==> config.mk <==
export PLATFORM = ihp-sg13g2
export DESIGN_NAME = router_pkt_fifo
export DESIGN_NICKNAME = d
export VERILOG_FILES = /design/src/rtl/router_pkt_fifo.sv
export SDC_FILE = /design/constraint.sdc
export NUM_CORES = 1
export LEC_CHECK = 0
export BUFFER_PORTS_ARGS = -buffer_cell sg13g2_buf_2
export CAP_MARGIN = 20
export CORE_MARGIN = 22
export CORE_UTILIZATION = 40
export CTS_CLUSTER_SIZE = 5
export DETAILED_ROUTE_END_ITERATION = 10
export PLACE_DENSITY = 0.62
export SYNTH_ARGS = -nofsm -noshare
export SYNTH_HDL_FRONTEND = slang
export SYNTH_SLANG_ARGS = --single-unit
==> constraint.sdc <==
create_clock -name clk -period 1.3 [get_ports clk]
set_input_delay 0.26 -clock clk [delete_from_list [all_inputs] [get_ports clk]]
set_output_delay 0.26 -clock clk [all_outputs]
set_load 0.01 [all_outputs]
==> src/rtl/router_pkt_fifo.sv <==
// Packet-aware FIFO for one router output channel: stores {sop, data} per entry and
// frames reads with registered valid/SOP/EOP flags plus a sticky framing-error flag.
module router_pkt_fifo #(
  parameter int WIDTH     = 8,
  parameter int DEPTH     = 16,
  parameter int AF_THRESH = DEPTH - 2,
  parameter int LEN_LSB   = 2
) (
  input  logic                     clk,
  input  logic                     resetn,
  input  logic                     soft_reset,
  input  logic                     wr_en,
  input  logic                     sop_in,
  input  logic [WIDTH-1:0]         data_in,
  input  logic                     rd_en,
  output logic [WIDTH-1:0]         data_out,
  output logic                     rd_valid,
  output logic                     rd_sop,
  output logic                     rd_eop,
  output logic                     empty,
  output logic                     full,
  output logic                     almost_full,
  output logic [$clog2(DEPTH):0]   fill_level,
  output logic                     pkt_err
);

  localparam int AW = $clog2(DEPTH);
  localparam int LW = WIDTH - LEN_LSB;
  localparam int RW = LW + 1;

  localparam logic [AW-1:0] PTR_ONE  = {{(AW-1){1'b0}}, 1'b1};
  localparam logic [AW:0]   CNT_ONE  = {{AW{1'b0}}, 1'b1};
  localparam logic [RW-1:0] REM_ONE  = {{(RW-1){1'b0}}, 1'b1};
  localparam logic [AW:0]   FULL_CNT = DEPTH[AW:0];
  localparam logic [AW:0]   AF_CNT   = AF_THRESH[AW:0];

  logic [WIDTH:0]    mem [DEPTH];
  logic [AW-1:0]     wr_ptr;
  logic [AW-1:0]     rd_ptr;
  logic [AW:0]       count;
  logic [RW-1:0]     remaining;
  logic              wr_ok;
  logic              rd_ok;
  logic [WIDTH:0]    rd_word;
  logic              rd_word_sop;
  logic [WIDTH-1:0]  rd_word_data;
  logic [LW-1:0]     rd_len;

  assign empty       = (count == '0);
  assign full        = (count == FULL_CNT);
  assign almost_full = (count >= AF_CNT);
  assign fill_level  = count;

  assign wr_ok = wr_en && !full;
  assign rd_ok = rd_en && !empty;

  assign rd_word      = mem[rd_ptr];
  assign rd_word_sop  = rd_word[WIDTH];
  assign rd_word_data = rd_word[WIDTH-1:0];
  assign rd_len       = rd_word[WIDTH-1:LEN_LSB];

  // Storage array has no reset; the pointers alone decide which entries are live.
  always_ff @(posedge clk) begin
    if (wr_ok && !soft_reset)
      mem[wr_ptr] <= {sop_in, data_in};
  end

  always_ff @(posedge clk or negedge resetn) begin
    if (!resetn) begin
      wr_ptr <= '0;
      rd_ptr <= '0;
      count  <= '0;
    end else if (soft_reset) begin
      wr_ptr <= '0;
      rd_ptr <= '0;
      count  <= '0;
    end else begin
      if (wr_ok)
        wr_ptr <= wr_ptr + PTR_ONE;
      if (rd_ok)
        rd_ptr <= rd_ptr + PTR_ONE;
      case ({wr_ok, rd_ok})
        2'b10:   count <= count + CNT_ONE;
        2'b01:   count <= count - CNT_ONE;
        default: count <= count;
      endcase
    end
  end

  // Header reads load payload length + 1 so the parity byte is the one that hits zero.
  always_ff @(posedge clk or negedge resetn) begin
    if (!resetn) begin
      data_out  <= '0;
      rd_valid  <= 1'b0;
      rd_sop    <= 1'b0;
      rd_eop    <= 1'b0;
      pkt_err   <= 1'b0;
      remaining <= '0;
    end else if (soft_reset) begin
      data_out  <= '0;
      rd_valid  <= 1'b0;
      rd_sop    <= 1'b0;
      rd_eop    <= 1'b0;
      pkt_err   <= 1'b0;
      remaining <= '0;
    end else begin
      rd_valid <= rd_ok;
      rd_sop   <= 1'b0;
      rd_eop   <= 1'b0;
      if (rd_ok) begin
        data_out <= rd_word_data;
        if (rd_word_sop) begin
          rd_sop    <= 1'b1;
          remaining <= {1'b0, rd_len} + REM_ONE;
          if (remaining != '0)
            pkt_err <= 1'b1;
        end else if (remaining != '0) begin
          remaining <= remaining - REM_ONE;
          rd_eop    <= (remaining == REM_ONE);
        end else begin
          pkt_err <= 1'b1;
        end
      end
    end
  end

endmodule
==> flow_summary_export.csv <==
group,metric,value,unit
status,status,"complete, but fails checks",
status,violations,"max-fanout violations, negative setup slack",
critical_path,cp_slowest_stage_delay,0.24,ns
clocking,htreeDepth,5,
timing,relSlewSlack,0.906,
timing,grt_setup_unrepaired,"true",
final_layout,nets,973,
critical_path,end_kind,"register",
final_layout,fin_util,0.510,
place,numPortBuffers,33,
critical_path,worstPathRequired,1.55,ns
yosys,synth_top_area_share,0.548,
critical_path,path_common_cell,"o21ai_1",
critical_path,critical_path_arrival,1.68,ns
final_layout,final_layout_size_suffix_gt1_frac,0.220,
critical_path,r2r_slack,-0.13,ns
power,power_density,898,nW/µm²
floorplanning,num_tap_cells,0,
yosys,synth_common_cells,"dfrbpq_1, mux2_1, nor2_1, mux4_1, buf_1",
yosys,synth.most_common_cell,"dfrbpq_1",
global_routing,grt_util_all_layers,0.0649,
timing,slew_violations,0,
power,ir_drop,11.2,mV
clocking,clockRootBuffer,"buf_8",
floorplanning,initial_core_util,0.404,
yosys,postSynthAreaPerCell,24.2,µm²
clocking,cts_tree,"built",
timing,setup_viol,11,
yosys,yosys.area.top_type,"dfrbpq_1",
final_layout,stdcell_area,19900,µm²
critical_path,critical_path_class,"reg2reg",
detailed_routing,wirelength,28.2,mm
timing,hold_violations,0,
timing,fin_tns_setup,-0.837,ns
yosys,ys_top_cells_by_area,"dfrbpq_1, mux2_1, mux4_1",
global_routing,grt_antenna_before_repair,0,
floorplanning,pin_count,34,
detailed_routing,top_layer,"Metal4",
timing,fin_crit,1.43,ns
global_routing,grt_pass1_wl,42.6,mm
floorplanning,die_y,242,µm
yosys,synth_area,15700,µm²
yosys,yosys_warnings,1,
worst_hold_path,min_path_type,"in2reg",
critical_path,crit_path_max_fanout,8,
yosys,ys.flop_type,"dfrbpq_1",
global_routing,grt_pass1_vias,6067,
clocking,cts_buffers,49,
power,p_total,17.9,mW
timing,tightest_slew,0.236,ns
floorplanning,die_w,242,µm
yosys,ys_types,38,
detailed_routing,wl_metal3,13.1,mm
final_layout,diodes,0,
flow_run,drv_cap,0,
detailed_routing,initialDrtViolationCount,183,
global_routing,grt_max_degree,17,
clocking,cts.sink_count,176,
yosys,yosysSeqAreaShare,0.548,
detailed_routing,drc_errors,0,
place,dpl-instance-area,17600,µm²
floorplanning,core_area,39000,µm²
timing,whs,0.0941,ns
floorplanning,die_area,58700,µm²
final_layout,syn_to_final_growth,26.4,%
detailed_routing,wl_metal4,267,µm
critical_path,path_cells,"buf_2 > buf_16 > mux4_1 > and4_1 > a21o_2 > o21ai_1 > xor2_1 > o21ai_1",
critical_path,crit_path_top_delay_cell,"mux4_1",
detailed_routing,dr_total_vias,5464,
critical_path,startpoint_type,"register",
timing,fin_ws,-0.127,ns
final_layout,fin_cells,973,
detailed_routing,wl_metal2,14.8,mm
place,dp_cells,885,
clocking,clock_latency,0.37,ns
clocking,cts_buffer_depth,3,
detailed_routing,drt_pass1_iterations,4,
place,hpwl,20.5,mm
yosys,syn_inst,649,
detailed_routing,postRouteAntennaNets,0,
clocking,path_clk_slew,0.03,ns
detailed_routing,wl_per_cell,29.0,µm
timing,drv_fanout,1,
timing,clock_skew,0.00639,ns
timing,finalCritPeriodShare,1.10,
place,globalplace.congestion,0.480,
detailed_routing,via_per_inst,5.62,
power,p_leak,1340,nW
timing,fmax,701,MHz
place,dp_slack,-0.127,ns
global_routing,grt-ovfl-total,0,
yosys,ys_ff_latch,176,
floorplanning,core.rowCount,52,
-- routing by layer --
layer / global-route usage / vias up
Metal2: 0.153 / 2461
Metal5: 0 / -
Metal1: - / 2963
Metal3: 0.111 / 40
Metal4: 0.000150 / 0
-- worst max-delay path: cells and delay by family (launching register included) --
family / cells / cell delay (ns)
multiplexers: 1 / 0.24
XOR/XNOR: 1 / 0.16
buffers and inverters: 2 / 0.20
AND/OR/NAND/NOR: 1 / 0.11
flip-flops: 1 / 0.21
AO/OA/AOI/OAI: 3 / 0.37
-- cell type report --
class,count,area (µm²)
fillers,2097,19100
flip-flops and latches,176,8630
multi-input cells,405,6350
repair buffers,173,2210
clock buffers,49,1500
tie cells,144,1050
clock inverters,16,87.1
inverters,10,65.3
-- path summary, 6_finish.rpt --
path	from	to	cells after the start
max in group asynchronous	resetn	rd_ptr[0]	2
max	rd_ptr[0]	remaining[2]	8
min reg2reg	pkt_err	pkt_err	2
min in group asynchronous	resetn	fill_level[3]	2
max reg2reg	rd_ptr[0]	remaining[2]	8
min	sop_in	mem[12][8]	2
-- registers in the layout, indices dropped and copies added, names as in the netlist --
signal / flops
mem: 144
data_out: 8
remaining: 7
fill_level: 5
rd_ptr: 4
wr_ptr: 4
pkt_err: 1
rd_eop: 1
rd_sop: 1
rd_valid: 1
-- placed cells by master (no fill, tap or decap), types with 6 or more instances in the layout --
| cell | synthesis | final |
|---|---|---|
| nor2_1 | 47 | 38 |
| o21ai_1 | 21 | 21 |
| xnor2_1 | 11 | 11 |
| nor2_2 | 6 | 15 |
| mux2_1 | 162 | 162 |
| buf_4 | 7 | 11 |
| a21oi_1 | 15 | 12 |
| inv_1 | 8 | 22 |
| nand2b_1 | 11 | 9 |
| nand2_2 | 3 | 10 |
| buf_8 | 13 | 69 |
| tiehi | 1 | 144 |
| mux4_1 | 33 | 33 |
| nand3_1 | 10 | 10 |
| buf_16 | 4 | 21 |
| nand2_1 | 24 | 17 |
| buf_2 | 8 | 53 |
| dfrbpq_2 | 0 | 6 |
| nor3_2 | 3 | 9 |
| dfrbpq_1 | 176 | 170 |
| nor2b_2 | 3 | 6 |
| buf_1 | 25 | 68 |
-- kinds of logic after synthesis --
group                  Yosys count  share of synthesized area
buffers and inverters           67                     0.0573
XOR/XNOR                        16                     0.0148
flip-flops                     176                      0.548
AND/OR/NAND/NOR                146                     0.0827
AO/OA/AOI/OAI                   48                     0.0302
other                            1                   0.000461
multiplexers                   195                      0.267
-- power by group --
part           internal [mW]  switching (mW)  total, mW
Combinational           2.38            1.58       3.96
Clock                   3.69            1.79       5.47
Sequential              8.18           0.234       8.42
-- repair_timing --
action                                  in CTS  in global routing
setup buffers                               13                 11
cloned                                       0                  0
gates resized for setup                     27                 60
hold endpoints to repair                     0                  0
pin swaps                                   17                 18
endpoints found under the setup margin      16                161
hold buffers                                 0                  0
No activity file was read; power rests on OpenSTA's default activity.
